This design was run with a modified .lib file in place of the original IHP SG13G2 PDK's. Gate delays, capacitances and power were changed (see the excerpt below), so these are not the results of the original IHP SG13G2. The PDK's .lef, .gds and wire RC files are unchanged.

### src/rtl/hw_sw_csr_bank.sv
// Avalon-style CSR bank between the HPS bridge and switch core: control word,
// per-port metadata FIFOs, egress capture registers and a maskable sticky irq.
module hw_sw_csr_bank #(
  parameter int unsigned DATA_W     = 32,
  parameter int unsigned NUM_PORTS  = 4,
  parameter int unsigned META_DEPTH = 8,
  parameter int unsigned ADDR_W     = 4
) (
  input  logic                          clk,
  input  logic                          reset,
  input  logic                          chipselect,
  input  logic                          write,
  input  logic                          read,
  input  logic [ADDR_W-1:0]             address,
  input  logic [DATA_W-1:0]             writedata,
  output logic [DATA_W-1:0]             readdata,
  output logic [DATA_W-1:0]             ctrl,
  output logic [NUM_PORTS-1:0]          meta_valid,
  output logic [NUM_PORTS*DATA_W-1:0]   meta_data,
  input  logic [NUM_PORTS-1:0]          meta_ready,
  input  logic [NUM_PORTS-1:0]          egr_valid,
  input  logic [NUM_PORTS*DATA_W-1:0]   egr_data,
  output logic [NUM_PORTS-1:0]          egr_ready,
  output logic                          irq
);

  localparam int unsigned PTR_W  = $clog2(META_DEPTH);
  localparam int unsigned LVL_W  = PTR_W + 1;
  localparam int unsigned IRQ_W  = 8;
  localparam int unsigned A_META = 4;
  localparam int unsigned A_EGR  = 8;

  localparam logic [ADDR_W-1:0] A_CTRL     = ADDR_W'(0);
  localparam logic [ADDR_W-1:0] A_STATUS   = ADDR_W'(1);
  localparam logic [ADDR_W-1:0] A_IRQ_STAT = ADDR_W'(2);
  localparam logic [ADDR_W-1:0] A_IRQ_MASK = ADDR_W'(3);

  logic wr_en, rd_en, flush;

  logic [DATA_W-1:0] ctrl_q, ctrl_d;
  logic [DATA_W-1:0] readdata_q, readdata_d;
  logic [IRQ_W-1:0]  irq_stat_q, irq_stat_d;
  logic [IRQ_W-1:0]  irq_mask_q, irq_mask_d;
  logic [IRQ_W-1:0]  irq_set, irq_clr;
  logic              irq_q, irq_d;

  logic [DATA_W-1:0] mem_q    [NUM_PORTS][META_DEPTH];
  logic [PTR_W-1:0]  wr_ptr_q [NUM_PORTS];
  logic [PTR_W-1:0]  wr_ptr_d [NUM_PORTS];
  logic [PTR_W-1:0]  rd_ptr_q [NUM_PORTS];
  logic [PTR_W-1:0]  rd_ptr_d [NUM_PORTS];
  logic [LVL_W-1:0]  count_q  [NUM_PORTS];
  logic [LVL_W-1:0]  count_d  [NUM_PORTS];
  logic [NUM_PORTS-1:0] full, empty, push, pop, ovf;

  logic [NUM_PORTS-1:0] held_q, held_d, cap, egr_pop;
  logic [DATA_W-1:0]    egr_q [NUM_PORTS];
  logic [DATA_W-1:0]    egr_d [NUM_PORTS];

  assign wr_en = chipselect & write;
  assign rd_en = chipselect & read;
  assign flush = wr_en && (address == A_CTRL) && writedata[DATA_W-1];

  assign ctrl       = ctrl_q;
  assign readdata   = readdata_q;
  assign irq        = irq_q;
  assign meta_valid = ~empty;
  assign egr_ready  = ~held_q & {NUM_PORTS{reset}};

  // Metadata FIFOs: fullness judged on pre-cycle occupancy, flush wins over all
  always_comb begin
    meta_data = '0;
    for (int p = 0; p < NUM_PORTS; p++) begin
      full[p]  = (count_q[p] == LVL_W'(META_DEPTH));
      empty[p] = (count_q[p] == '0);
      push[p]  = wr_en && (address == ADDR_W'(A_META + p)) && !full[p] && !flush;
      ovf[p]   = wr_en && (address == ADDR_W'(A_META + p)) && full[p];
      pop[p]   = !empty[p] && meta_ready[p];
      meta_data[p*DATA_W +: DATA_W] = mem_q[p][rd_ptr_q[p]];
      wr_ptr_d[p] = wr_ptr_q[p] + PTR_W'(push[p]);
      rd_ptr_d[p] = rd_ptr_q[p] + PTR_W'(pop[p]);
      count_d[p]  = count_q[p] + LVL_W'(push[p]) - LVL_W'(pop[p]);
      if (flush) begin
        wr_ptr_d[p] = '0;
        rd_ptr_d[p] = '0;
        count_d[p]  = '0;
      end
    end
  end

  always_ff @(posedge clk) begin
    for (int p = 0; p < NUM_PORTS; p++) begin
      if (push[p]) mem_q[p][wr_ptr_q[p]] <= writedata;
    end
  end

  // Egress capture: a held word is released only by a read of its EGR address
  always_comb begin
    for (int p = 0; p < NUM_PORTS; p++) begin
      cap[p]     = egr_valid[p] && egr_ready[p];
      egr_pop[p] = rd_en && (address == ADDR_W'(A_EGR + p)) && held_q[p];
      held_d[p]  = held_q[p];
      egr_d[p]   = egr_q[p];
      if (cap[p]) begin
        held_d[p] = 1'b1;
        egr_d[p]  = egr_data[p*DATA_W +: DATA_W];
      end else if (egr_pop[p]) begin
        held_d[p] = 1'b0;
      end
    end
  end

  // Control, mask and sticky status; a same-cycle set beats a W1C clear
  always_comb begin
    irq_set    = {4'(ovf), 4'(cap)};
    irq_clr    = (wr_en && (address == A_IRQ_STAT)) ? writedata[IRQ_W-1:0] : '0;
    irq_stat_d = (irq_stat_q & ~irq_clr) | irq_set;
    irq_mask_d = (wr_en && (address == A_IRQ_MASK)) ? writedata[IRQ_W-1:0] : irq_mask_q;
    ctrl_d     = (wr_en && (address == A_CTRL)) ? {1'b0, writedata[DATA_W-2:0]} : ctrl_q;
    irq_d      = |(irq_stat_q & irq_mask_q);
  end

  // Read mux observes pre-write state; readdata holds between reads
  always_comb begin
    readdata_d = readdata_q;
    if (rd_en) begin
      readdata_d = '0;
      case (address)
        A_CTRL:     readdata_d = ctrl_q;
        A_STATUS:   readdata_d = DATA_W'({4'(held_q), 4'(empty), 4'(full)});
        A_IRQ_STAT: readdata_d = DATA_W'(irq_stat_q);
        A_IRQ_MASK: readdata_d = DATA_W'(irq_mask_q);
        default:    ;
      endcase
      for (int p = 0; p < NUM_PORTS; p++) begin
        if (address == ADDR_W'(A_META + p)) readdata_d = DATA_W'(count_q[p]);
        if ((address == ADDR_W'(A_EGR + p)) && held_q[p]) readdata_d = egr_q[p];
      end
    end
  end

  always_ff @(posedge clk) begin
    if (!reset) begin
      ctrl_q     <= '0;
      readdata_q <= '0;
      irq_stat_q <= '0;
      irq_mask_q <= '0;
      irq_q      <= 1'b0;
      held_q     <= '0;
      for (int p = 0; p < NUM_PORTS; p++) begin
        wr_ptr_q[p] <= '0;
        rd_ptr_q[p] <= '0;
        count_q[p]  <= '0;
        egr_q[p]    <= '0;
      end
    end else begin
      ctrl_q     <= ctrl_d;
      readdata_q <= readdata_d;
      irq_stat_q <= irq_stat_d;
      irq_mask_q <= irq_mask_d;
      irq_q      <= irq_d;
      held_q     <= held_d;
      for (int p = 0; p < NUM_PORTS; p++) begin
        wr_ptr_q[p] <= wr_ptr_d[p];
        rd_ptr_q[p] <= rd_ptr_d[p];
        count_q[p]  <= count_d[p];
        egr_q[p]    <= egr_d[p];
      end
    end
  end

endmodule
### config.mk
export PLATFORM = ihp-sg13g2
export DESIGN_NAME = hw_sw_csr_bank
export DESIGN_NICKNAME = d
export VERILOG_FILES = /design/src/rtl/hw_sw_csr_bank.sv
export SDC_FILE = /design/constraint.sdc
export NUM_CORES = 1
export LEC_CHECK = 0
export BUFFER_PORTS_ARGS = -buffer_cell sg13g2_buf_2
export CELL_PAD_IN_SITES_DETAIL_PLACEMENT = 0
export CELL_PAD_IN_SITES_GLOBAL_PLACEMENT = 1
export CORE_UTILIZATION = 47
export CTS_CLUSTER_DIAMETER = 200
export DETAILED_ROUTE_END_ITERATION = 8
export GPL_TIMING_DRIVEN = 0
export LIB_FILES = /design/modified/sg13g2_stdcell_typ_1p20V_25C.lib
export PLACE_DENSITY_LB_ADDON = 0.1
export SYNTH_ARGS = -nofsm -noshare
export SYNTH_HDL_FRONTEND = slang
export SYNTH_SLANG_ARGS = --single-unit
### constraint.sdc
create_clock -name clk -period 1.9 [get_ports clk]
set_input_delay 0.19 -clock clk [delete_from_list [all_inputs] [get_ports clk]]
set_output_delay 0.19 -clock clk [all_outputs]
set_load 0.05 [all_outputs]
### ihp-sg13g2_excerpts/config.mk
# Some lines of ihp-sg13g2/config.mk
# The design's config.mk overrides what is set with ?=.
export DONT_USE_CELLS += \
sg13g2_lgcp_1 \
sg13g2_sighold \
sg13g2_slgcp_1 \
sg13g2_dfrbp_2
export CORE_MARGIN ?= 17.5
export PLACE_DENSITY ?= 0.65
export MIN_ROUTING_LAYER    ?= Metal2
export MAX_ROUTING_LAYER    ?= Metal5
### ihp-sg13g2_excerpts/tech.lef
# Some lines of ihp-sg13g2/lef/sg13g2_tech.lef
LAYER Metal1
  TYPE ROUTING ;
  DIRECTION HORIZONTAL ;
  PITCH 0.42 ;
  WIDTH 0.16 ;
END Metal1
LAYER Metal2
  TYPE ROUTING ;
  DIRECTION VERTICAL ;
  PITCH 0.48 ;
  WIDTH 0.20 ;
END Metal2
LAYER Metal3
  TYPE ROUTING ;
  DIRECTION HORIZONTAL ;
  PITCH 0.42 ;
  WIDTH 0.20 ;
END Metal3
LAYER Metal4
  TYPE ROUTING ;
  DIRECTION VERTICAL ;
  PITCH 0.48 ;
  WIDTH 0.20 ;
END Metal4
LAYER Metal5
  TYPE ROUTING ;
  DIRECTION HORIZONTAL ;
  PITCH 0.42 ;
  WIDTH 0.20 ;
END Metal5
# Some lines of ihp-sg13g2/lef/sg13g2_stdcell.lef
SITE CoreSite
  CLASS CORE ;
  SIZE 0.48 BY 3.78 ;
END CoreSite
### ihp-sg13g2_excerpts/setRC.tcl
# Some lines of ihp-sg13g2/setRC.tcl
# Resistance in kohm and capacitance in pF, per um of wire. Final timing uses extracted values instead.
set_layer_rc -layer Metal2 -resistance 2.53519E-03 -capacitance 1.69121E-04
set_layer_rc -layer Metal3 -resistance 1.54329E-03 -capacitance 1.82832E-04
set_layer_rc -layer Metal4 -resistance 6.31424E-04 -capacitance 1.66454E-04
set_layer_rc -layer Metal5 -resistance 6.84051E-04 -capacitance 8.57431E-05
set_wire_rc -signal -resistance 2.07259E-03 -capacitance 1.73072E-04
set_wire_rc -clock -resistance 2.48603E-03 -capacitance 1.44812E-04
### ihp-sg13g2_excerpts/modified/cells.lib
/* Modified .lib (not the original IHP SG13G2 values) */
/* Excerpt of the modified library that the flow read. Cells: for some kinds of gate, the type with
   the most total area after synthesis (run 1). It also covers part of the worst setup path after
   synthesis (run 1). Some of that path's arcs have their delay table, with only the index points
   near the path's slews and loads. Where several tables fit an arc's edges, the slowest sets its
   delay; tables that set no delay on this path are left out. The other tables are samples, cut to
   their first index points. Everything else is left out. */
/* /design/modified/sg13g2_stdcell_typ_1p20V_25C.lib (modified) */
library (sg13g2_stdcell_typ_1p20V_25C) {
  delay_model : table_lookup;
  capacitive_load_unit (1,pf);
  leakage_power_unit : "1pW";
  time_unit : "1ns";
  voltage_unit : "1V";
  nom_voltage : 1.2;
  power_lut_template (POWER_7x7ds1) {
    variable_1 : input_transition_time;
    variable_2 : total_output_net_capacitance;
  }
  lu_table_template (TIMING_DELAY_7x7ds1) {
    variable_1 : input_net_transition;
    variable_2 : total_output_net_capacitance;
  }
  power_lut_template (passive_POWER_7x1ds1) {
    variable_1 : input_transition_time;
  }
  cell (sg13g2_a21oi_1) {
    area : 9.072;
    cell_leakage_power : 164.847;
    pin (Y) {
      direction : "output";
      function : "!((A1*A2)+B1)";
      timing () {
        related_pin : "A1";
        timing_sense : negative_unate;
        timing_type : combinational;
        cell_rise (TIMING_DELAY_7x7ds1) {
          index_1 ("0.0186, 0.0966");
          index_2 ("0.001, 0.0234, 0.039");
          values ( \
            "0.0417501, 0.159046, 0.239175", \
            "0.0646565, 0.187934, 0.268441" \
          );
        }
      }
    }
    pin (A1) {
      direction : "input";
      capacitance : 0.00373726;
    }
    pin (A2) {
      direction : "input";
      capacitance : 0.00378137;
    }
    pin (B1) {
      direction : "input";
      capacitance : 0.00356908;
    }
  }
  cell (sg13g2_and2_1) {
    area : 9.072;
    cell_leakage_power : 181.645;
    pin (X) {
      direction : "output";
      function : "(A*B)";
      timing () {
        related_pin : "A";
        timing_sense : positive_unate;
        timing_type : combinational;
        cell_rise (TIMING_DELAY_7x7ds1) {
          index_1 ("0.0186, 0.0966");
          index_2 ("0.001, 0.0234");
          values ( \
            "0.102761, 0.209377", \
            "0.152655, 0.26078" \
          );
        }
      }
    }
    pin (A) {
      direction : "input";
      capacitance : 0.00353416;
    }
    pin (B) {
      direction : "input";
      capacitance : 0.00352521;
    }
  }
  cell (sg13g2_buf_1) {
    area : 7.2576;
    cell_leakage_power : 144.515;
    pin (X) {
      direction : "output";
      function : "A";
      timing () {
        related_pin : "A";
        timing_sense : positive_unate;
        timing_type : combinational;
        cell_rise (TIMING_DELAY_7x7ds1) {
          index_1 ("0.0186, 0.0966, 0.174, 0.3294");
          index_2 ("0.001, 0.0234, 0.039, 0.0648, 0.108, 0.18, 0.3");
          values ( \
            "0.0457248, 0.10609, 0.14618, 0.212353, 0.322891, 0.507121, 0.813895", \
            "0.0763364, 0.13729, 0.177445, 0.243515, 0.354222, 0.538362, 0.845434", \
            "0.095485, 0.157117, 0.197196, 0.263377, 0.373936, 0.558354, 0.865047", \
            "0.122275, 0.186488, 0.226491, 0.292373, 0.402803, 0.587043, 0.894018" \
          );
        }
      }
      internal_power () {
        related_pin : "A";
        rise_power (POWER_7x7ds1) {
          index_1 ("0.0186, 0.0966");
          index_2 ("0.001, 0.0234");
          values ( \
            "0.00851449, 0.00912539", \
            "0.00811014, 0.00861087" \
          );
        }
      }
    }
    pin (A) {
      direction : "input";
      capacitance : 0.00237656;
    }
  }
  cell (sg13g2_dfrbpq_1) {
    area : 48.9888;
    cell_leakage_power : 775.984;
    pin (Q) {
      direction : "output";
      function : "IQ";
      timing () {
        related_pin : "CLK";
        timing_sense : non_unate;
        timing_type : rising_edge;
        cell_rise (TIMING_DELAY_7x7ds1) {
          index_1 ("0.0186, 0.0966");
          index_2 ("0.001, 0.0234");
          values ( \
            "0.206332, 0.292454", \
            "0.255926, 0.342807" \
          );
        }
      }
    }
    pin (CLK) {
      direction : "input";
      capacitance : 0.00285277;
      internal_power () {
        rise_power (passive_POWER_7x1ds1) {
          index_1 ("0.0186, 0.0966, 0.174");
          values ( \
            "0.0107154, 0.0103407, 0.0103663" \
          );
        }
      }
    }
    pin (D) {
      direction : "input";
      capacitance : 0.00146221;
    }
    pin (RESET_B) {
      direction : "input";
      capacitance : 0.00523926;
    }
    ff (IQ,IQN) {
      clear : "RESET_B'";
      clocked_on : "CLK";
      next_state : "D";
    }
  }
  cell (sg13g2_inv_1) {
    area : 5.4432;
    cell_leakage_power : 80.6441;
    pin (Y) {
      direction : "output";
      function : "!(A)";
      timing () {
        related_pin : "A";
        timing_sense : negative_unate;
        timing_type : combinational;
        cell_rise (TIMING_DELAY_7x7ds1) {
          index_1 ("0.0186, 0.0966");
          index_2 ("0.001, 0.0234, 0.039");
          values ( \
            "0.0230325, 0.0950845, 0.143513", \
            "0.0446134, 0.142664, 0.193023" \
          );
        }
      }
    }
    pin (A) {
      direction : "input";
      capacitance : 0.00361299;
    }
  }
  cell (sg13g2_mux2_1) {
    area : 18.144;
    cell_leakage_power : 236.485;
    pin (X) {
      direction : "output";
      function : "(!S*A0)+(S*A1)";
      timing () {
        related_pin : "A1";
        timing_sense : positive_unate;
        timing_type : combinational;
        cell_fall (TIMING_DELAY_7x7ds1) {
          index_1 ("0.0186, 0.0966");
          index_2 ("0.039, 0.0648, 0.108");
          values ( \
            "0.336949, 0.431055, 0.586191", \
            "0.38986, 0.484085, 0.639188" \
          );
        }
      }
      internal_power () {
        related_pin : "S";
        rise_power (POWER_7x7ds1) {
          index_1 ("0.0186, 0.0966");
          index_2 ("0.001, 0.0234");
          values ( \
            "0.0107106, 0.0111597", \
            "0.0106028, 0.0110291" \
          );
        }
      }
    }
    pin (A0) {
      direction : "input";
      capacitance : 0.00400399;
    }
    pin (A1) {
      direction : "input";
      capacitance : 0.00415384;
    }
    pin (S) {
      direction : "input";
      capacitance : 0.00727245;
    }
  }
  cell (sg13g2_mux4_1) {
    area : 38.1024;
    pin (X) {
      direction : "output";
      function : "(A0*(!S0*!S1))+(A1*(S0*!S1))+(A2*(!S0*S1))+(A3*(S0*S1))";
      timing () {
        related_pin : "S0";
        timing_sense : negative_unate;
        timing_type : combinational;
        when : "(A2 * !A3 * S1)";
        cell_fall (TIMING_DELAY_7x7ds1) {
          index_1 ("0.3294, 0.6408");
          index_2 ("0.001, 0.0234");
          values ( \
            "0.477925, 0.607569", \
            "0.567314, 0.697389" \
          );
        }
      }
    }
    pin (A0) {
      direction : "input";
      capacitance : 0.00400666;
    }
    pin (A1) {
      direction : "input";
      capacitance : 0.00397403;
    }
    pin (A2) {
      direction : "input";
      capacitance : 0.00400471;
    }
    pin (A3) {
      direction : "input";
      capacitance : 0.00409365;
    }
    pin (S0) {
      direction : "input";
      capacitance : 0.0118782;
    }
    pin (S1) {
      direction : "input";
      capacitance : 0.00722599;
    }
  }
  cell (sg13g2_nand3_1) {
    area : 9.072;
    cell_leakage_power : 82.8256;
    pin (Y) {
      direction : "output";
      function : "!(A*B*C)";
      timing () {
        related_pin : "A";
        timing_sense : negative_unate;
        timing_type : combinational;
        cell_rise (TIMING_DELAY_7x7ds1) {
          index_1 ("0.0186, 0.0966, 0.174");
          index_2 ("0.001, 0.0234");
          values ( \
            "0.0435516, 0.151958", \
            "0.0838001, 0.225026", \
            "0.103772, 0.283089" \
          );
        }
      }
    }
    pin (A) {
      direction : "input";
      capacitance : 0.00417567;
    }
    pin (B) {
      direction : "input";
      capacitance : 0.00436376;
    }
    pin (C) {
      direction : "input";
      capacitance : 0.0043198;
    }
  }
  cell (sg13g2_nor2_1) {
    area : 7.2576;
    cell_leakage_power : 126.873;
    pin (Y) {
      direction : "output";
      function : "!(A+B)";
      timing () {
        related_pin : "A";
        timing_sense : negative_unate;
        timing_type : combinational;
        cell_rise (TIMING_DELAY_7x7ds1) {
          index_1 ("0.0186, 0.0966, 0.174");
          index_2 ("0.001, 0.0234, 0.039");
          values ( \
            "0.0557907, 0.22998, 0.349386", \
            "0.0872621, 0.271373, 0.391181", \
            "0.104362, 0.307491, 0.428827" \
          );
        }
      }
    }
    pin (A) {
      direction : "input";
      capacitance : 0.00346638;
    }
    pin (B) {
      direction : "input";
      capacitance : 0.00332773;
    }
  }
  cell (sg13g2_o21ai_1) {
    area : 9.072;
    cell_leakage_power : 211.489;
    pin (Y) {
      direction : "output";
      function : "!((A1+A2)*B1)";
      timing () {
        related_pin : "A1";
        timing_sense : negative_unate;
        timing_type : combinational;
        cell_rise (TIMING_DELAY_7x7ds1) {
          index_1 ("0.0186, 0.0966, 0.174");
          index_2 ("0.001, 0.0234");
          values ( \
            "0.114299, 0.382402", \
            "0.163046, 0.437815", \
            "0.194742, 0.485238" \
          );
        }
      }
    }
    pin (A1) {
      direction : "input";
      capacitance : 0.00367499;
    }
    pin (A2) {
      direction : "input";
      capacitance : 0.00364125;
    }
    pin (B1) {
      direction : "input";
      capacitance : 0.0034985;
    }
  }
  cell (sg13g2_or3_1) {
    area : 12.7008;
    cell_leakage_power : 98.7576;
    pin (X) {
      direction : "output";
      function : "(A+B+C)";
      timing () {
        related_pin : "A";
        timing_sense : positive_unate;
        timing_type : combinational;
        cell_rise (TIMING_DELAY_7x7ds1) {
          index_1 ("0.0186, 0.0966, 0.174");
          index_2 ("0.001, 0.0234");
          values ( \
            "0.0639108, 0.130875", \
            "0.104388, 0.171742", \
            "0.131907, 0.200342" \
          );
        }
      }
    }
    pin (A) {
      direction : "input";
      capacitance : 0.00282771;
    }
    pin (B) {
      direction : "input";
      capacitance : 0.00275512;
    }
    pin (C) {
      direction : "input";
      capacitance : 0.00261936;
    }
  }
  cell (sg13g2_tiehi) {
    area : 7.2576;
    cell_leakage_power : 59.8081;
    pin (L_HI) {
      direction : "output";
      function : "1";
    }
  }
  cell (sg13g2_xor2_1) {
    area : 14.5152;
    cell_leakage_power : 192.21;
    pin (X) {
      direction : "output";
      function : "(A^B)";
      timing () {
        related_pin : "A";
        timing_sense : non_unate;
        timing_type : combinational;
        cell_rise (TIMING_DELAY_7x7ds1) {
          index_1 ("0.0186, 0.0966");
          index_2 ("0.001, 0.0234, 0.039");
          values ( \
            "0.0781058, 0.253587, 0.373774", \
            "0.116162, 0.29761, 0.418188" \
          );
        }
      }
    }
    pin (A) {
      direction : "input";
      capacitance : 0.00700923;
    }
    pin (B) {
      direction : "input";
      capacitance : 0.00626544;
    }
  }
}
(results with the modified .lib)
---- Yosys cells after proc, flatten, opt, wreduce, memory -nomap -nowiden ----
Memories as Yosys holds them, arrays and structs flattened.
Index checks and enable logic that the tools add are counted.
Widths: inputs -> output; s select.
word-level totals
  flip-flop bits (word level) ............. 84
  memory bits (writable) .................. 1192
  input bits .............................. 177
  output and inout port bits .............. 201
  logic and storage cells ................. 245
  memories kept ........................... 5
cells by class
  add/sub/neg operators ................... 16
  order comparisons ....................... 12
  equal/unequal tests ..................... 15
  muxes and demuxes ....................... 89
  bitwise gates (word level) .............. 33
  reductions and logical operators ........ 66
memories
  memory    depth  bits a word  read ports  clocked after memory_dff  wr ports  RTL line  text
  mem_q     4      256          4           0                         1         47        logic [DATA_W-1:0] mem_q [NUM_PORTS][META_DEPTH];
  egr_q     4      32           4           0                         4         57        logic [DATA_W-1:0] egr_q [NUM_PORTS];
  count_q   4      4            4           0                         4         52        logic [LVL_W-1:0] count_q [NUM_PORTS];
  rd_ptr_q  4      3            4           0                         4         50        logic [PTR_W-1:0] rd_ptr_q [NUM_PORTS];
  wr_ptr_q  4      3            4           0                         4         48        logic [PTR_W-1:0] wr_ptr_q [NUM_PORTS];
operator list
  kind                number
  $mux 256            10
  $mux 32             28
  $reduce_or 256->1   3
  $bmux 32 s3         4
  $demux 32 s3        4
  $pmux 31 s4         1
  $mux 3              16
  $logic_and 1x1->1   44
  $eq 4x4->1 const B  8
  $ge 4x4->1 const B  8
  $mux 4              8
  $not 3->4           8
  $add 3x1->3         8
  $logic_not 4->1     5
  $add 4x1->4         4
  $and 8x8->8         2
  $eq 4x3->1 const B  4
  $lt 4x1->1 const B  4
  $or 1x1->1          16
  $sub 4x1->4         4
  $mux 1              14
  $logic_not 1->1     9
  $eq 4x2->1 const B  2
  $mux 8              1
  9 further kinds     16

---- Longest topological paths before layout ----
Gate-level depths: netlist (run 1).
  depth in word-level cells ............... 11
  mapped depth ............................ 11
  depth with buffers taken out ............ 7

---- Worst setup path before layout (run 1) ----
Ideal clock, no wire load.
  path type ............................... register to output
  from .................................... memory rd_ptr_q[2][2] in the netlist's numbering
  to ...................................... output meta_data[66]
  arrival ................................. 1.990 ns
  data required time ...................... 1.710 ns
  slack ................................... -0.280 ns
  cell stages (with the launch flop) ...... 6
  path buffers ............................ 3
  path through ............................ dfrbpq_1 buf_1 buf_1 buf_1 mux4_1 mux2_1
RTL lines
  element          RTL line  text
  start, declared  50
  end, declared    19        output logic [NUM_PORTS*DATA_W-1:0] meta_data,

---- The excerpt's cells in the synthesized netlist (run 1) ----
cells by type
  cell                           number  area of all instances (µm²)
  dfrbpq_1                       1276    62509.7
  mux2_1                         1162    21083.3
  mux4_1                         257     9792.3
  buf_1                          342     2482.1
  o21ai_1                        185     1678.3
  nand3_1                        172     1560.4
  inv_1                          150     816.5
  a21oi_1                        69      626.0
  nor2_1                         49      355.6
  xor2_1                         12      174.2
  and2_1                         17      154.2
  or3_1                          6       76.2
  tiehi                          1       7.3
  types not in the excerpt (24)  550     7030.6
  all cells                      4248    108346.7

---- Slew, load and delay along the worst setup path after synthesis (run 1) ----
Ideal clock, no wire load.
start of the path
  path type ............................... register to output
  clock arrival at the launching flip-flop .. 0.0000 ns
arcs
  cell      arc     transitions  slew at the input (ns)  load capacitance (pF)  cell delay (ns)
  dfrbpq_1  CLK->Q  rise->rise   0.0000                  0.0024                 0.1999
  buf_1     A->X    rise->rise   0.0298                  0.0072                 0.0669
  buf_1     A->X    rise->rise   0.0367                  0.0808                 0.2605
  buf_1     A->X    rise->rise   0.3085                  0.1416                 0.4848
  mux4_1    S0->X   rise->fall   0.5345                  0.0041                 0.5548
  mux2_1    A1->X   fall->fall   0.0859                  0.0500                 0.4228
end of the path
  arrival ................................. 1.9897 ns
  data required time ...................... 1.7100 ns
  slack ................................... -0.2797 ns

(results with the modified .lib)
==> summary.md, run 1 <==
| Metric | Value |
|---|---|
| Initial core utilization | 47.4% |
| Setup Skew | 0.0172 ns |
| Post-Syn Instances | 4248 |
| Worst hold path class | primary input to register |
| Hold_ws | 0.0814 ns |
| Die Y | 515 µm |
| Mapped Avg Cell Area | 25.5 µm² |
| Final hold violation count | 0 |
| Status | finished, violations left |
| Final Slew Violations | 0 |
| Most frequent cells in the layout | tiehi (1276), dfrbpq_1 (1264), mux2_1 (1095), buf_1 (560), buf_16 (378) |
| I/O Pins | 378 |
| Unrepaired setup endpoints after global routing | true |
| Core box area | 228000 µm² |
| GP Congestion | 0.571 |
| Tmin final | 2.14 ns |
| Post-synth top area share | 57.7% |
| Fmax | 468 MHz |
| Register area | 62500 µm² |
| Pleak | 7.19 µW |
| # nets final | 7027 |
| Maximum vdd ir drop | 20300 µV |
| Drt total wl | 280000 µm |
| Slew HR | 75.2% |
| Compound-Gate Fraction of Synth Area | 3.11% |
| Startpoint type of the worst setup path | register |
| DRT Pass-1 Iters | 5 |
| Post-synthesis mux area share | 28.5% |
| Via count | 40500 |
| Post-synth top flop | dfrbpq_1 |
| Initial DRC Count | 1982 |
| Post-synth top area cell | dfrbpq_1 |
| Worst path arrival time | 1.95 ns |
| Commonest non-fill, non-tap cell in the layout | tiehi |
| Failing checks | max-fanout violations, negative setup slack |
| Simple-gate share of the synthesized area | 4.61% |
| Max-cap violations | 0 |
| GRT Util Overall | 13.1% |
| Die ar. | 265000 µm² |
| Period utilisation layout | 112% |
| #FFs+latches synth | 1276 |
| Critical Path Source | rd_ptr_q[2][2] |
| PnR worst setup slack | -0.237 ns |
| Synth warnings | 1 |
| Post-DP HPWL | 215000 µm |
| Port-buffer cells | 335 |
| CP Capture Type | output port |
| Slew @ Worst Pin | 0.622 ns |
| Yosys cell types | 37 |
| Largest family of logic cells by synthesized area | multiplexers |
| Critical Path Fanout Max | 4 |
| WL/cell | 40.9 µm |
| Data required time of the worst path | 1.71 ns |
| ANT nets after route | 0 |
| Reg2Reg Setup Slack | -0.05 ns |
| Hold_sp | egr_data[87] |
| Longest Clk Path Bufs | 4 |
| Fillers | 10000 |
| Number of well taps | 0 |
| Worst-path clk slew | 0.02 ns |
| Clock root buffer | buf_16 |
| Chip Width | 515 µm |
| CTS tree | done |
| PD cells | 510 nW/µm² |
| First-pass GRT wire length | 382000 µm |
| Total power | 75400 µW |
| Synth area leaders | dfrbpq_1 (58%), mux2_1 (19%), mux4_1 (9.0%) |
| Largest net degree at the start of global routing | 17 |
| Netlist Area Pre-Place | 108000 µm² |
| Max H-tree Level | 5 |
| Layout cell share with drive strength beyond 1 | 18.4% |
| Endpoints failing setup | 237 |
| Crit Path Class | register to output port |
| Worst skew pair latency | 0.40 ns |
| Cell row count | 126 |
| Vias in the first global route | 42600 |
| FF-to-FF Start | count_q[2][0] |
| Post-route DRC | 0 |
| Clk sink count | 1276 |
| Via density | 5.91 |
| Multi-input gate area | 39800 µm² |
| Syn-to-layout area delta | 36.5% |
| Max-fanout violation count | 1 |
| Post-synthesis xor/xnor area fraction | 0.295% |
| Sequential area share after synthesis | 57.7% |
| TNS Setup | -16.38 ns |
| Total CTS buffers | 209 |
| Initial antenna violation count | 1 |
| GR Overflow Total | 0 |
| Post-Place Cells | 6215 |
| Non-filler cells, final | 6850 |
[worst max-delay path, cell delays in order (launching register included)]
cell	delay [ns]
dfrbpq_2	0.27
buf_8	0.09
buf_16	0.07
buf_16	0.06
buf_2	0.07
buf_8	0.07
mux4_1	0.42
mux2_2	0.37
buf_8	0.13
[layer usage]
layer / up-vias / GRT usage (%) / wire, µm
Metal5: - / 0 / 39
Metal4: 8 / 0.246 / 6220
Metal3: 687 / 22.5 / 130000
Metal2: 19200 / 30.4 / 143000
Metal1: 20500 / - / -
[metrics by stage]
stage | setup WS [ns] | area (µm²) | utilization (%)
after floorplan | -0.0377 | 118000 | -
after detailed placement | -1.45 | 123000 | 54.0
after CTS | -0.395 | 142000 | 62.0
final | -0.237 | 148000 | 64.8
after global routing | -0.409 | 148000 | 64.8
after global placement | -0.774 | 121000 | 52.8
[cells in the mapped netlist (19+ instances only)]
library cell / count
nand2_1: 104
a21oi_1: 69
buf_4: 55
nand3_1: 172
o21ai_1: 185
dfrbpq_1: 1276
a22oi_1: 52
inv_1: 150
nor2_1: 49
nand2b_1: 50
mux2_1: 1162
mux4_1: 257
nor2b_1: 38
buf_16: 19
buf_2: 42
buf_1: 342
buf_8: 39
nand4_1: 29
a221oi_1: 31
[area by class of cell]
cell class                 instances  share of cell area (%)
buffer                           467                    4.68
timing repair buffer            1146                    12.9
sequential                      1276                    42.3
inverter                         150                   0.553
clock buffer                     209                    6.41
clock inverter                     1                 0.00736
multi-input combinational       2323                    26.9
tie                             1277                    6.27
antenna                            1                 0.00368
[cells by family (layout without fill, tap and decap cells)]
family	Yosys count	count (layout)
compound gates	341	341
xor+xnor	22	22
buf+inv	647	1973
flops	1276	1276
mux	1419	1419
other cells	2	1278
simple gates	541	541
[worst paths after layout]
check,end,depth (start not counted)
worst max-delay path,meta_data[64],8
worst min-delay path,egr_q[2][23],3
worst max register to register,mem_q[2][18],12
worst min register to register,irq_stat_q[7],2
[state kept, by name (all words and copies together), names as in the netlist]
register and flops:
count_q 16, rd_ptr_q 12, egr_q 128, mem_q 1024, wr_ptr_q 12, ctrl 31
readdata 32, irq 1, irq_mask_q 8, irq_stat_q 8, held_q 4
[power by group]
group / total (µW) / internal [µW] / switching [µW]
logic: 6240 / 3140 / 3090
clock network: 32500 / 23900 / 8630
registers: 36600 / 36300 / 343
total: 75400 / 63300 / 12100
[what timing repair did]
action                                 in CTS  in global routing
gates cloned                                0                  0
hold buffers                              120                  1
gates resized for setup                   832                546
setup buffers                             101                241
endpoints found under the hold margin     120                  1
setup endpoints to repair                1227               1074
pin swaps                                  11                 34
Note: power is estimated with default switching activity, not from simulation.
==> run 2, diff against run 1 <==
CAP_MARGIN = 40   (was not set)
HOLD_SLACK_MARGIN = 0.1   (was not set)
(results with the modified .lib)
==> summary.md, run 2 (synthesis results as in run 1) <==
| Metric | Value |
|---|---|
| Status | finished, violations left (unchanged) |
| Failing checks | max-fanout violations, negative setup slack (unchanged) |
| Vias in the first global route | 43200 (was 42600) |
| Most frequent cells in the layout | tiehi (1276), dfrbpq_1 (1259), mux2_1 (1096), buf_1 (584), buf_16 (382) (was tiehi (1276), dfrbpq_1 (1264), mux2_1 (1095), buf_1 (560), buf_16 (378)) |
| Data required time of the worst path | 1.71 ns (about the same) |
| Initial antenna violation count | 1 (unchanged) |
| CP max stage cell | mux4_1 (unchanged) |
| Slew @ Worst Pin | 0.668 ns (was 0.622 ns) |
| Fillers | 9937 (was 10000) |
| Final hold violation count | 0 (unchanged) |
| CP Capture Type | output port (unchanged) |
| Largest register FFs | 1024 (unchanged) |
| GP Congestion | 0.571 (unchanged) |
| Total CTS buffers | 209 (unchanged) |
| Worst path arrival time | 1.96 ns (was 1.95 ns) |
| Reg power frac | 48.5% (was 48.6%) |
| Combinational power share | 8.4% (was 8.3%) |
| Syn-to-layout area delta | 37.5% (was 36.5%) |
| GR Overflow Total | 0 (unchanged) |
| Critical Path Source | rd_ptr_q[1][2] (was rd_ptr_q[2][2]) |
| I/O Pins | 378 (unchanged) |
| Crit path capture | meta_data[44] (was meta_data[64]) |
| Die Y | 515 µm (unchanged) |
| Max-fanout violation count | 1 (unchanged) |
| Worst-path clk slew | 0.02 ns (about the same) |
| Final Slew Violations | 0 (unchanged) |
| Via count | 40700 (was 40500) |
| Clock root buffer | buf_16 (unchanged) |
| CTS tree | done (unchanged) |
| Reg2Reg Depth | 14 (was 12) |
| Reg2Reg Setup Slack | -0.03 ns (was -0.05 ns) |
| Number of well taps | 0 (unchanged) |
| FF-to-FF End | mem_q[3][189] (was mem_q[2][18]) |
| Period utilisation layout | 113% (was 112%) |
| Crit Path Class | register to output port (unchanged) |
| Startpoint type of the worst setup path | register (unchanged) |
| First-pass GRT wire length | 387000 µm (was 382000 µm) |
| Max incr delay on CP | 0.45 ns (was 0.42 ns) |
| Via density | 5.90 (was 5.91) |
| Non-filler cells, final | 6902 (was 6850) |
| FF-to-FF Start | count_q[3][0] (was count_q[2][0]) |
| Sw Pwr | 12100 µW (about the same) |
| Core box area | 228000 µm² (unchanged) |
| Tmin final | 2.15 ns (was 2.14 ns) |
| Total power | 75500 µW (was 75400 µW) |
| Place WS | -1.24 ns (was -1.45 ns) |
| Diodes inserted | 0 (was 1) |
| GRT Util Overall | 13.3% (was 13.1%) |
| TNS Setup | -16.73 ns (was -16.38 ns) |
| Clock Power Share | 43.1% (about the same) |
| Drt total wl | 284000 µm (was 280000 µm) |
| Worst skew pair latency | 0.40 ns (about the same) |
| Chip Width | 515 µm (unchanged) |
| ANT nets after route | 0 (unchanged) |
| Slew HR | 73.3% (was 75.2%) |
| DRT Pass-1 Iters | 5 (unchanged) |
| Initial core utilization | 47.4% (unchanged) |
| Sw Share | 16.0% (about the same) |
| Fmax | 466 MHz (was 468 MHz) |
| DP Area | 123000 µm² (about the same) |
| Fin area | 149000 µm² (was 148000 µm²) |
| Max-cap violations | 0 (unchanged) |
| Unrepaired setup endpoints after global routing | true (unchanged) |
| Post-Place Cells | 6220 (was 6215) |
| Cell row count | 126 (unchanged) |
| Die ar. | 265000 µm² (unchanged) |
| Pleak | 7.16 µW (was 7.19 µW) |
| Worst hold path class | primary input to register (unchanged) |
| PnR worst setup slack | -0.245 ns (was -0.237 ns) |
| Post-route DRC | 0 (unchanged) |
| Longest Clk Path Bufs | 4 (unchanged) |
| Initial DRC Count | 2426 (was 1982) |
| Commonest non-fill, non-tap cell in the layout | tiehi (unchanged) |
| Layout cell share with drive strength beyond 1 | 18.7% (was 18.4%) |
| Maximum vdd ir drop | 51300 µV (was 20300 µV) |
| Internal | 63400 µW (was 63300 µW) |
| Clk sink count | 1276 (unchanged) |
| Port-buffer cells | 335 (unchanged) |
| CP most frequent cell | buf_16 (was buf_8) |
| Max H-tree Level | 5 (unchanged) |
| WL/cell | 41.1 µm (was 40.9 µm) |
| Setup Skew | 0.0132 ns (was 0.0172 ns) |
| Largest net degree at the start of global routing | 17 (unchanged) |
| # nets final | 7080 (was 7027) |
| Endpoints failing setup | 158 (was 237) |
| Post-DP HPWL | 216000 µm (was 215000 µm) |
| Crit path cell chain | buf_8, buf_16, buf_16, buf_16, buf_16, buf_8, buf_16, mux4_1, mux2_1, buf_8 (was buf_8, buf_16, buf_16, buf_2, buf_8, mux4_1, mux2_2, buf_8) |
| PD cells | 507 nW/µm² (was 510 nW/µm²) |
| Critical Path Fanout Max | 4 (unchanged) |
run 2: how the worst min path moves through the flow:
| stage | end | cells past startpoint | start | slack, ns |
|---|---|---|---|---|
| 6_report | irq_mask_q[6] | 3 | writedata[6] | 0.21 |
| 5_1_grt | ctrl[29] | 3 | writedata[29] | 0.14 |
| 3_3_place_gp | irq_stat_q[7] | 2 | irq_stat_q[7] | 0.41 |
| 4_1_cts | ctrl[29] | 3 | writedata[29] | 0.11 |
| 3_5_place_dp | irq_stat_q[7] | 2 | irq_stat_q[7] | 0.42 |
| 2_1_floorplan | egr_q[1][6] | 2 | egr_data[38] | 0.36 |
run 2: worst max-delay path, delay by kind of cell, from the launching register on:
kind / cells / cell delay (ns)
buf+inv: 8 / 0.58
mux: 2 / 0.75
flops: 1 / 0.25
run 2: power by group through the flow:
stage	combinational, µW	sequential (µW)	clock, µW
after global placement	4780	36900	0
final	6330	36600	32500
after global routing	6680	36700	33500
after detailed placement	4970	36900	0
after floorplan	3200	36800	0
after CTS	6150	36600	32500
run 2: final cells by class:
class / count / area [µm²] / area share, %
clock inverters: 1 / 10.9 / 0.00731
inverters: 150 / 818 / 0.549
multi-input cells: 2323 / 39900 / 26.8
repair buffers: 1199 / 20200 / 13.6
tie cells: 1277 / 9270 / 6.22
plain buffers: 467 / 6790 / 4.56
flip-flops and latches: 1276 / 62500 / 42.0
clock buffers: 209 / 9480 / 6.36
run 2: through the flow:
step / hold slack [ns] / util [%]
after floorplan: 0.364 / -
after global placement: 0.413 / 52.8
after detailed placement: 0.418 / 54.0
after CTS: 0.105 / 63.3
after global routing: 0.136 / 65.2
final: 0.208 / 65.2
run 2: repair_timing:
action                                  4_1_cts  5_1_grt
endpoints found under the hold margin       134        0
endpoints found under the setup margin     1229      975
pin swaps                                    28       39
resized for setup                          1064      369
setup buffers                               227      195
hold buffers                                136        0
run 2: per-layer routing:
layer | GRT usage [%] | wire [µm] | up-vias
Metal1 | - | - | 20600
Metal2 | 30.6 | 144000 | 19300
Metal3 | 22.7 | 131000 | 769
Metal4 | 0.554 | 7630 | 16
Metal5 | 0.0447 | 555 | -
==> run 3, diff against run 2 <==
REMOVE_ABC_BUFFERS = 1   (was not set)
(results with the modified .lib)
==> summary.md, run 3 (synthesis results as in run 1) <==
| Metric | Value |
|---|---|
| Slew @ Worst Pin | 0.716 ns (was 0.668 ns) |
| Cell row count | 126 (unchanged) |
| Period utilisation layout | 105% (was 113%) |
| Worst hold path class | primary input to register (unchanged) |
| Commonest non-fill, non-tap cell in the layout | tiehi (unchanged) |
| GP Congestion | 0.575 (was 0.571) |
| PnR worst setup slack | -0.0949 ns (was -0.245 ns) |
| Syn-to-layout area delta | 30.4% (was 37.5%) |
| Core box area | 228000 µm² (unchanged) |
| Crit Path Class | register to output port (unchanged) |
| Die ar. | 265000 µm² (unchanged) |
| Vias in the first global route | 42100 (was 43200) |
| Internal | 63200 µW (was 63400 µW) |
| First-pass GRT wire length | 356000 µm (was 387000 µm) |
| Max incr delay on CP | 0.36 ns (was 0.45 ns) |
| Longest Clk Path Bufs | 4 (unchanged) |
| Fillers | 10600 (was 9937) |
| Endpoints failing setup | 113 (was 158) |
| Setup Skew | 0.0148 ns (was 0.0132 ns) |
| Reg power frac | 48.8% (was 48.5%) |
| Initial core utilization | 47.4% (unchanged) |
| CP most frequent cell | buf_8 (was buf_16) |
| Largest register FFs | 1024 (unchanged) |
| Final hold violation count | 0 (unchanged) |
| Sw Pwr | 11900 µW (was 12100 µW) |
| Unrepaired setup endpoints after global routing | true (unchanged) |
| Via count | 38400 (was 40700) |
| Initial antenna violation count | 20 (was 1) |
| WL/cell | 38.4 µm (was 41.1 µm) |
| Worst path arrival time | 1.80 ns (was 1.96 ns) |
| Clk sink count | 1276 (unchanged) |
| Maximum vdd ir drop | 13400 µV (was 51300 µV) |
| Max-cap violations | 0 (unchanged) |
| Crit path cell chain | buf_8, buf_16, buf_8, buf_8, mux4_1, mux2_2, buf_8 (was buf_8, buf_16, buf_16, buf_16, buf_16, buf_8, buf_16, mux4_1, mux2_1, buf_8) |
| DRT Pass-1 Iters | 5 (unchanged) |
| Fin util | 61.9% (was 65.2%) |
| Reg2Reg Setup Slack | -0.03 ns (about the same) |
| Number of well taps | 0 (unchanged) |
| Sw Share | 15.8% (was 16.0%) |
| GR Overflow Total | 0 (unchanged) |
| Combinational power share | 8.1% (was 8.4%) |
| Worst skew pair latency | 0.40 ns (about the same) |
| CP max stage cell | mux2_2 (was mux4_1) |
| Via density | 5.85 (was 5.90) |
| ANT nets after route | 0 (unchanged) |
| Tmin final | 1.99 ns (was 2.15 ns) |
| Largest net degree at the start of global routing | 17 (unchanged) |
| Drt total wl | 252000 µm (was 284000 µm) |
| Failing checks | max-fanout violations, negative setup slack (unchanged) |
| Clock root buffer | buf_16 (unchanged) |
| Most frequent cells in the layout | tiehi (1276), dfrbpq_1 (1251), mux2_1 (1089), buf_1 (385), buf_2 (345) (was tiehi (1276), dfrbpq_1 (1259), mux2_1 (1096), buf_1 (584), buf_16 (382)) |
| Port-buffer cells | 376 (was 335) |
| I/O Pins | 378 (unchanged) |
| Max-fanout violation count | 1 (unchanged) |
| GRT Util Overall | 12.0% (was 13.3%) |
| Pleak | 7.36 µW (was 7.16 µW) |
| Initial DRC Count | 1770 (was 2426) |
| Data required time of the worst path | 1.71 ns (about the same) |
| CTS tree | done (unchanged) |
| Post-DP HPWL | 182000 µm (was 216000 µm) |
| Layout cell share with drive strength beyond 1 | 17.7% (was 18.7%) |
| Chip Width | 515 µm (unchanged) |
| Startpoint type of the worst setup path | register (unchanged) |
| Fmax | 501 MHz (was 466 MHz) |
| Slew HR | 71.5% (was 73.3%) |
| Max H-tree Level | 5 (unchanged) |
| Total CTS buffers | 209 (unchanged) |
| Final Slew Violations | 0 (unchanged) |
| Post-route DRC | 0 (unchanged) |
| Hold_ws | 0.200 ns (was 0.208 ns) |
| # nets final | 6739 (was 7080) |
| Die Y | 515 µm (unchanged) |
| CP Capture Type | output port (unchanged) |
| Worst-path clk slew | 0.02 ns (about the same) |
| Total power | 75100 µW (was 75500 µW) |
| PD cells | 532 nW/µm² (was 507 nW/µm²) |
| Critical Path Fanout Max | 5 (was 4) |
| Clock Power Share | 43.2% (was 43.1%) |
| Status | finished, violations left (unchanged) |
==> run 3: changes by cell type in the layout (fill, tap and decap cells not counted), sizes merged <==
cell / previous run / this run
antennanp: 0 / 2
buf: 1739 / 1402
dlygate4sd3: 136 / 132
==> run 3: final timing paths <==
path / start / depth (start not counted) / endpoint
hold reg to reg: count_q[3][2] / 2 / count_q[3][3]
setup reg to reg: count_q[2][0] / 17 / wr_ptr_q[2][2]
setup / recovery: rd_ptr_q[1][2] / 7 / meta_data[32]
hold / removal: writedata[7] / 2 / mem_q[0][167]
==> run 3: per-stage QoR <==
step,cell area (µm²),instances,setup slack (ns),TNS (ns)
2_1_floorplan,112000,5026,-4.66,-4467.44
3_5_place_dp,120000,5992,-2.69,-1850.91
6_report,141000,6563,-0.0949,-2.38
5_1_grt,141000,6561,-0.229,-22.76
4_1_cts,138000,6473,-0.189,-13.50
3_3_place_gp,116000,5402,-8.83,-8743.79
==> run 3: power by group through the flow <==
stage	Combinational [µW]	Clock, µW	Sequential (µW)
after CTS	5900	32500	36600
after global routing	6420	33500	36700
after global placement	4880	0	37000
final	6050	32400	36600
after detailed placement	4830	0	36900
after floorplan	2980	0	36900
==> run 3: metal layers <==
layer,routed length [µm],track usage [%],up-vias
Metal5,41,0,-
Metal4,3990,0.157,7
Metal3,122000,21.4,494
Metal2,125000,26.6,17900
Metal1,-,-,19900
==> run 3: final cells by class <==
type	instances	area (µm²)	share of cell area (%)
clock inverters	1	10.9	0.00770
tie cells	1277	9270	6.56
repair buffers	1325	19300	13.7
flip-flops and latches	1276	62600	44.3
inverters	150	818	0.579
multi-input cells	2323	39800	28.2
clock buffers	209	9480	6.71
diodes	2	10.9	0.00770
==> run 3: worst max-delay path: cells and delay by family, from the launching register on <==
| kind | cells | cell delay (ns) |
|---|---|---|
| multiplexers | 2 | 0.71 |
| flip-flops | 1 | 0.25 |
| buffers and inverters | 5 | 0.46 |
==> run 3: repair_timing <==
item / 4_1_cts / 5_1_grt
hold buffers: 132 / 0
setup endpoints to repair: 1340 / 1063
gates resized for setup: 975 / 222
pin swaps: 27 / 15
setup buffers: 145 / 107
hold endpoints to repair: 132 / 0
